<file path="src/rtl/inst_fetch_unit_pkg.sv">
// Shared definitions for the instruction fetch slice.
//   XLEN / INST_WIDTH : address and instruction widths
//   RESET_PC_DEFAULT  : default fetch PC after reset
//   fetch_entry_t     : one buffered {pc, inst} pair as stored in the fetch FIFO
package inst_fetch_unit_pkg;

  localparam int XLEN       = 32;
  localparam int INST_WIDTH = 32;

  localparam logic [XLEN-1:0] RESET_PC_DEFAULT = 32'h0000_0000;

  typedef struct packed {
    logic [XLEN-1:0]       pc;
    logic [INST_WIDTH-1:0] inst;
  } fetch_entry_t;

endpackage

</file>
<file path="src/rtl/inst_fetch_unit_fetch_fifo.sv">
// Synchronous DEPTH-entry FIFO of fetch_entry_t.
//   CLK, RST     : clock, synchronous active-high reset
//   push / wdata : enqueue (accepted when not full, or when full and popping)
//   pop          : dequeue head (ignored when empty)
//   flush        : drop all entries; overrides push and pop
//   rdata        : head entry (undefined contents when empty)
//   full / empty : from pointer compare, pointers carry one extra wrap bit
module inst_fetch_unit_fetch_fifo
  import inst_fetch_unit_pkg::*;
#(
  parameter int DEPTH = 2
) (
  input  logic         CLK,
  input  logic         RST,
  input  logic         push,
  input  fetch_entry_t wdata,
  input  logic         pop,
  input  logic         flush,
  output fetch_entry_t rdata,
  output logic         full,
  output logic         empty
);

  localparam int AW = $clog2(DEPTH);
  localparam logic [AW:0] PTR_ONE = (AW+1)'(1);

  logic [AW:0]  wr_ptr, rd_ptr;
  fetch_entry_t mem [DEPTH];
  logic         do_push, do_pop;

  assign empty = (wr_ptr == rd_ptr);
  assign full  = (wr_ptr[AW] != rd_ptr[AW]) && (wr_ptr[AW-1:0] == rd_ptr[AW-1:0]);

  assign do_pop  = pop && !empty;
  // a full FIFO still accepts a push when the head leaves in the same cycle
  assign do_push = push && (!full || do_pop);

  assign rdata = mem[rd_ptr[AW-1:0]];

  always_ff @(posedge CLK) begin
    if (RST) begin
      wr_ptr <= '0;
      rd_ptr <= '0;
    end else if (flush) begin
      rd_ptr <= wr_ptr;
    end else begin
      if (do_push) wr_ptr <= wr_ptr + PTR_ONE;
      if (do_pop)  rd_ptr <= rd_ptr + PTR_ONE;
    end
  end

  // storage needs no reset: the head is only observed when non-empty
  always_ff @(posedge CLK) begin
    if (!RST && !flush && do_push) mem[wr_ptr[AW-1:0]] <= wdata;
  end

endmodule

</file>
<file path="src/rtl/inst_fetch_unit.sv">
// Instruction fetch stage: owns the fetch PC, reads the memory instruction port
// combinationally, buffers {pc, inst} pairs and hands them to decode via valid/ready.
//   CLK, RST                : clock, synchronous active-high reset
//   InstAddr / InstIn       : memory instruction port (address out, word back same cycle)
//   RedirValid / RedirPC    : branch/jump redirect, flushes the buffer
//   HaltIn                  : sticky stop of fetching (buffer still drains)
//   OutReady/OutValid/OutPC/OutInst : head-of-buffer handshake to decode
//   Fault / FaultPC         : sticky misaligned-redirect or out-of-range fetch
//   FetchCount              : words pushed since reset (wraps)
module inst_fetch_unit
  import inst_fetch_unit_pkg::*;
#(
  parameter logic [XLEN-1:0] RESET_PC  = RESET_PC_DEFAULT,
  parameter int              MEM_BYTES = 1024,
  parameter int              DEPTH     = 2
) (
  input  logic                  CLK,
  input  logic                  RST,
  output logic [XLEN-1:0]       InstAddr,
  input  logic [INST_WIDTH-1:0] InstIn,
  input  logic                  RedirValid,
  input  logic [XLEN-1:0]       RedirPC,
  input  logic                  HaltIn,
  input  logic                  OutReady,
  output logic                  OutValid,
  output logic [XLEN-1:0]       OutPC,
  output logic [INST_WIDTH-1:0] OutInst,
  output logic                  Fault,
  output logic [XLEN-1:0]       FaultPC,
  output logic [31:0]           FetchCount
);

  // last address whose full 4-byte word lies inside memory
  localparam logic [XLEN-1:0] LAST_PC = XLEN'(MEM_BYTES - 4);

  logic [XLEN-1:0] fetch_pc;
  logic            halted;
  logic            fifo_full, fifo_empty;
  logic            pop, fetch_en, range_bad, push;
  fetch_entry_t    head, wr_entry;

  assign InstAddr = fetch_pc;

  assign pop       = OutValid && OutReady;
  assign fetch_en  = !halted && !HaltIn && !Fault && !RedirValid && (!fifo_full || pop);
  assign range_bad = (fetch_pc > LAST_PC);
  assign push      = fetch_en && !range_bad;

  assign wr_entry = '{pc: fetch_pc, inst: InstIn};

  inst_fetch_unit_fetch_fifo #(.DEPTH(DEPTH)) u_fifo (
    .CLK   (CLK),
    .RST   (RST),
    .push  (push),
    .wdata (wr_entry),
    .pop   (pop),
    .flush (RedirValid),
    .rdata (head),
    .full  (fifo_full),
    .empty (fifo_empty)
  );

  // head fields read as zero while nothing is buffered
  assign OutValid = !fifo_empty;
  assign OutPC    = fifo_empty ? '0 : head.pc;
  assign OutInst  = fifo_empty ? '0 : head.inst;

  always_ff @(posedge CLK) begin
    if (RST) begin
      fetch_pc   <= RESET_PC;
      halted     <= 1'b0;
      Fault      <= 1'b0;
      FaultPC    <= '0;
      FetchCount <= '0;
    end else begin
      if (HaltIn) halted <= 1'b1;
      if (RedirValid) begin
        // once faulted, a redirect only flushes the buffer
        if (!Fault) begin
          if (RedirPC[1:0] == 2'b00) begin
            fetch_pc <= RedirPC;
          end else begin
            Fault   <= 1'b1;
            FaultPC <= RedirPC;
          end
        end
      end else if (fetch_en) begin
        if (range_bad) begin
          Fault   <= 1'b1;
          FaultPC <= fetch_pc;
        end else begin
          fetch_pc   <= fetch_pc + 32'd4;
          FetchCount <= FetchCount + 32'd1;
        end
      end
    end
  end

endmodule

</file>
<file path="config.mk">
export PLATFORM = asap7
export DESIGN_NAME = inst_fetch_unit
export DESIGN_NICKNAME = d
export VERILOG_FILES = /design/src/rtl/inst_fetch_unit_pkg.sv /design/src/rtl/inst_fetch_unit_fetch_fifo.sv /design/src/rtl/inst_fetch_unit.sv
export SDC_FILE = /design/constraint.sdc
export NUM_CORES = 1
export LEC_CHECK = 0
export ABC_AREA = 1
export BUFFER_PORTS_ARGS = -buffer_cell BUFx2_ASAP7_75t_R
export CAP_MARGIN = 20
export CORE_MARGIN = 1
export CORE_UTILIZATION = 30
export CORNER = BC
export CTS_CLUSTER_SIZE = 8
export DETAILED_ROUTE_END_ITERATION = 7
export GPL_TIMING_DRIVEN = 0
export PLACE_DENSITY = 0.57
export SLEW_MARGIN = 0
export SYNTH_ARGS = -nofsm -noshare
export SYNTH_HDL_FRONTEND = slang
export SYNTH_SLANG_ARGS = --single-unit
export TNS_END_PERCENT = 100
</file>
<file path="constraint.sdc">
# times in ps, capacitances in fF
create_clock -name CLK -period 230 [get_ports CLK]
set_clock_uncertainty 15 [all_clocks]
set_input_delay 23 -clock CLK [delete_from_list [all_inputs] [get_ports CLK]]
set_output_delay 23 -clock CLK [all_outputs]
set_load 5 [all_outputs]
</file>
==> results of run 1 <==
-- cell families (layout without fill, tap and decap cells) --
group / after synthesis / after routing / synth area share
AND/OR/NAND/NOR: 665 / 667 / 0.347
AO/OA/AOI/OAI: 333 / 333 / 0.185
flip-flops: 231 / 231 / 0.351
XOR/XNOR: 23 / 23 / 0.0192
buffers and inverters: 322 / 980 / 0.0981
-- power by group --
| part | total [mW] | internal (mW) | switching [mW] | leakage [nW] |
|---|---|---|---|---|
| combinational | 3.42 | 1.74 | 1.68 | 178 |
| clock | 2.03 | 1.31 | 0.722 | 11.0 |
| sequential | 2.19 | 2.03 | 0.153 | 35.5 |
| total | 7.64 | 5.08 | 2.56 | 224 |
-- per-layer routing --
layer | vias up | global-route usage
M7 | - | 0
M6 | 0 | 0
M5 | 0 | 0.0169
M4 | 150 | 0.0263
M3 | 733 | 0.182
M2 | 8335 | 0.191
M1 | 6128 | -
-- path summary, 6_finish.rpt --
kind / startpoint / to / slack, ps
hold reg to reg: u_fifo.mem[1][42] / u_fifo.mem[1][42] / 20
setup reg to reg: u_fifo.rd_ptr[1] / u_fifo.mem[1][23] / -28
hold / removal: RedirPC[2] / FaultPC[2] / 2
setup / recovery: u_fifo.rd_ptr[1] / OutInst[10] / -42
-- state kept, by name, indices dropped and copies added, names as in the netlist, named ones only --
| register | cells |
|---|---|
| InstAddr | 32 |
| FaultPC | 32 |
| u_fifo.rd_ptr | 2 |
| u_fifo.mem | 128 |
| halted | 1 |
| u_fifo.wr_ptr | 2 |
| FetchCount | 32 |
| Fault | 1 |
-- through the flow --
step	total power, mW	setup slack (ps)	TNS, ps	area [um2]	cells
after global routing	7.85	-50.0	-7440	285	2467
after CTS	7.32	-42.4	-5757	275	2439
after global placement	4.60	-58.0	-7953	219	2035
after detailed placement	4.61	-59.0	-8059	219	2035
after floorplan	4.18	-26.4	-2198	195	1574
final	7.64	-41.6	-5427	285	2467
-- repair_timing --
item / 4_1_cts / 5_1_grt
hold buffers: 274 / 0
pin swaps: 74 / 85
cloned: 36 / 8
setup buffers: 57 / 35
endpoints found under the setup margin: 285 / 287
gates resized for setup: 391 / 204
endpoints found under the hold margin: 153 / 0
-- worst max-delay path: cells and delay by family, from the launching register on --
family	cells	cell delay, ps
buffers and inverters	4	55
DFF	1	40
and+or+nand+nor	2	33
xor gates and xnor gates	1	29
-- cells in the mapped netlist, types with 2 or more instances --
master	instances	area share
AOI21x1	68	0.041
NAND3x2	2	0.0030
OR2x2	14	0.0064
AND3x1	28	0.013
XNOR2x2	3	0.0025
NOR2x1	201	0.092
BUFx12f	8	0.011
OA21x2	31	0.016
NAND3x1	6	0.0050
BUFx6f	2	0.0015
NAND2x1	106	0.048
DFFHQNx1	231	0.35
NAND2x2	3	0.0023
AO21x1	104	0.047
OAI21x1	128	0.078
AND2x4	30	0.023
INVx2	4	0.0012
AND4x1	13	0.0069
BUFx4	2	0.0011
BUFx2	72	0.027
AND2x2	167	0.076
INVx3	2	0.00076
NOR2x2	80	0.061
OR4x1	6	0.0032
XOR2x2	20	0.017
INVx1	222	0.051
NOR3x1	8	0.0067
BUFx3	9	0.0041
-- final cells by class --
cell class	instances	area (um2)	area share
clock buffer	37	10.6	0.0374
tap	233	6.79	0.0238
clock inverter	2	0.583	0.00205
inverter	228	10.3	0.0360
multi-input combinational	1023	116	0.409
sequential	231	67.4	0.237
timing repair buffer	626	59.8	0.210
buffer	87	12.9	0.0454
==> metrics, run 1 <==
critical-path maximum fanout=5; critical path endpoint category=output port; drt pass-1 iters=4; fmax=approximately 3700 MHz; CTS root buf=BUFx8; M4 WL=472 um; crit path launch type=flip-flop; most common cell after layout, fill and taps aside=BUFx2; violated checks=negative setup slack; RSZ-0062 raised after global routing=true; max-cap violation count=0; CP most frequent cell=BUFx12f; # IOs=231; chip height=27.3 um; total number of vias=15300; Ant. Diodes=0; share of layout cells above drive strength 1=0.526; mean post-synth cell area=between 0.1 and 0.15 um2; Worst-Margin Slew=75.0 ps; peak supply drop=8620 uV; core area=between 600 and 700 um2; Area Overhead vs Synth=48.4%; global-route wire length before repair=between 8 and 9 mm; max incr delay on CP=roughly 40 ps; final hold vios=0; fillers=2991; post-route ant nets=0; Clock Latency Late Sink=about 70 ps; worst setup margin=-41.6 ps; Num CTS Buffers=34; routed wire length=5.48 mm; routed length per instance=2.22 um; Overflow after GRT=0; outcome=finished, violations left; die area=745 um2; Worst EP required=192 ps; worst min path class=in2reg; Leak=approximately 220 nW; CTS tree=built; Final Util=0.449; Syn Inst Count=1574; most frequent cells in the layout=470 x BUFx2, 225 x DFFHQNx1, 217 x INVx1; Hold Path Stages=6; Iter 0 DRT Violations=210; worst-case reg-to-reg path depth=12; period utilization=1.18; clk slew on worst S/H paths=8 ps; Crit-path slowest cell=DFFHQNx1; H-tree Lvls=2; Pwr per Cell Area=26800 nW/um2; CTS max path bufs=3; routed length on M3=2.75 mm; Final Slew Violations=0; final-report setup violation count=254; relative slew slack=0.766; via-per-instance ratio=slightly above 6; post-route minimum period=272 ps; Port Buf Inserts=228; post-synthesis net count=1643; crit path DAT=234 ps; Synth Flop Type=DFFHQNx1; number of warning messages in the yosys log=1; final hold slack=between 1.5 and 2 ps; largest net degree at the start of global routing=11; CTS sink count=231; M2 Wirelength=about 2.1 mm; sequential element share of the synthesized area=0.351; Residual DRC=0; starting density of the core=0.303; cell area after synthesis=192 um2; Setup Crit Path Kind=reg2out; FP Rows=93; Netlist cell types=32; Post-synth ARST share=0; Die W=27.3 um; crit-path cells=XNOR2x2 -> AND2x4 -> INVx6 -> BUFx12f -> BUFx12f -> AND2x2 -> BUFx4f; nets=2300; total track usage=0.0859; vias in the first global route=14900; Yosys reg bits=231; top routing layer used=M5; post-DP HPWL=3.56 mm; RD Place Congestion=0.567
Power figures use the tool's default switching activity.
==> run 2: changes to the inputs <==
--- a/config.mk
+++ b/config.mk
@@ -7,14 +7,13 @@
 export LEC_CHECK = 0
 export ABC_AREA = 1
 export BUFFER_PORTS_ARGS = -buffer_cell BUFx2_ASAP7_75t_R
-export CAP_MARGIN = 20
 export CORE_MARGIN = 1
 export CORE_UTILIZATION = 30
 export CORNER = BC
 export CTS_CLUSTER_SIZE = 8
 export DETAILED_ROUTE_END_ITERATION = 7
 export GPL_TIMING_DRIVEN = 0
-export PLACE_DENSITY = 0.57
+export PLACE_DENSITY = 0.55
 export SLEW_MARGIN = 0
 export SYNTH_ARGS = -nofsm -noshare
 export SYNTH_HDL_FRONTEND = slang
==> constraint.sdc (replaced) <==
# times in ps, capacitances in fF
create_clock -name CLK -period 345 [get_ports CLK]
set_clock_uncertainty 15 [all_clocks]
set_input_delay 34.5 -clock CLK [delete_from_list [all_inputs] [get_ports CLK]]
set_output_delay 34.5 -clock CLK [all_outputs]
set_load 5 [all_outputs]
==> metrics, run 2 (synthesis results as in run 1) <==
Worst EP required=~300 ps; Residual DRC=0; Most Crowded Layer GR=M2; post-route cell area=241 um2; total track usage=0.0792; post-route minimum period=326 ps; r2r setup slk=between 30 and 40 ps; max-cap violation count=0; worst min path class=in2reg; Die W=~27 um; global-route wire length before repair=7.42 mm; Leak=approximately 160 nW; most common cell after layout, fill and taps aside=BUFx2; nets=2117; Num CTS Buffers=34; Clock Latency Late Sink=68 ps; worst-case reg-to-reg path depth=10; drt pass-1 iters=4; clk slew on worst S/H paths=8 ps; Final Util=0.380; Area Overhead vs Synth=25.7%; area of the multi-input gates=about 110 um2; peak supply drop=4570 uV; Area after DPL=215 um2; worst setup margin=19.1 ps; routed length per instance=2.12 um; Port Buf Inserts=228; most frequent cells in the layout=511 x BUFx2, 231 x DFFHQNx1, 222 x INVx1; final hold vios=0; Pwr per Cell Area=18000 nW/um2; relative slew slack=0.780; Final Slew Violations=0; FP Rows=93; period utilization=0.945; Overflow after GRT=0; Iter 0 DRT Violations=163; dpl cells=roughly 2000; die area=745 um2; H-tree Lvls=2; Crit-path slowest cell=DFFHQNx1; RR Endpoint=u_fifo.mem[0][10]; starting density of the core=0.303; routed wire length=4.85 mm; M3 Use GR=0.161; worst slack, placed=48.8 ps; share of layout cells above drive strength 1=0.452; Worst-Margin Slew=70.5 ps; CTS tree=built; CP most frequent cell=BUFx2; Setup Crit Path Kind=reg2out; chip height=around 27 um; CTS sink count=231; worst reg2reg startpoint=InstAddr[8]; final hold slack=3.04 ps; fillers=3098; via-per-instance ratio=6.14; outcome=finished clean; # IOs=~230; fmax=3070 MHz; non-filler cells, final=approximately 2300; final-report setup violation count=0; crit path DAT=276 ps; vias in the first global route=around 14000; Hold Path Origin=RedirPC[23]; CTS max path bufs=3; setup TNS=0 ps; core area=635 um2; RSZ-0062 raised after global routing=false; Hold Path Stages=6; Ant. Diodes=0; RD Place Congestion=0.574; total number of vias=14000; crit path launch type=flip-flop; CTS resizes=0; Tot Pwr=4.34 mW; post-route ant nets=0; critical-path maximum fanout=10; critical path endpoint category=output port; Storage cell area=67.4 um2; GRT M2 Usage=0.177; CTS root buf=BUFx8; GR Layer Usage M4=0.0300; Min-Delay Endpoint=InstAddr[23]; max incr delay on CP=47 ps; post-DP HPWL=3.61 mm; largest net degree at the start of global routing=11; crit-path cells=XNOR2x2 -> AND2x2 -> INVx1 -> BUFx2 -> BUFx2 -> AND2x2 -> BUFx2; Largest register FFs=128
==> run 2: cell type report <==
| cell class | instances | share of cell area |
|---|---|---|
| Timing Repair Buffer | 438 | 0.132 |
| Multi-Input combinational cell | 1021 | 0.438 |
| Sequential cell | 231 | 0.279 |
| Clock buffer | 36 | 0.0438 |
| Buffer | 94 | 0.0362 |
| Clock inverter | 1 | 0.000604 |
| Tap cell | 233 | 0.0281 |
| Inverter | 228 | 0.0418 |
==> run 2: repair_timing <==
item,CTS,global route
hold buffers,210,0
setup buffers,0,0
hold endpoints to repair,144,0
==> run 2: worst max-delay path by stage <==
stage                     startpoint           endpoint  cells past startpoint
global placement         InstAddr[8]  u_fifo.mem[0][10]                      9
floorplan                InstAddr[8]  u_fifo.mem[1][10]                     11
global route        u_fifo.wr_ptr[1]           OutPC[9]                      7
finish              u_fifo.wr_ptr[0]           OutPC[9]                      7
CTS                 u_fifo.wr_ptr[0]           OutPC[9]                      7
detailed placement       InstAddr[8]  u_fifo.mem[1][17]                     11
==> run 2: per-layer routing <==
layer	up-vias	wire length [um]
M1	5763	-
M7	-	0
M2	7482	1970
M6	0	0
M3	604	2280
M4	157	451
M5	2	141
==> run 2: worst max-delay path, delay by kind of cell (launching register included) <==
| family | cells | cell delay (ps) |
|---|---|---|
| buffers and inverters | 4 | 87 |
| DFF | 1 | 47 |
| and+or+nand+nor | 2 | 38 |
| xor gates and xnor gates | 1 | 33 |
==> run 2: power by group <==
group          internal (mW)  switching (mW)
combinational          0.655           0.901
sequential              1.35           0.102
clock                  0.858           0.466
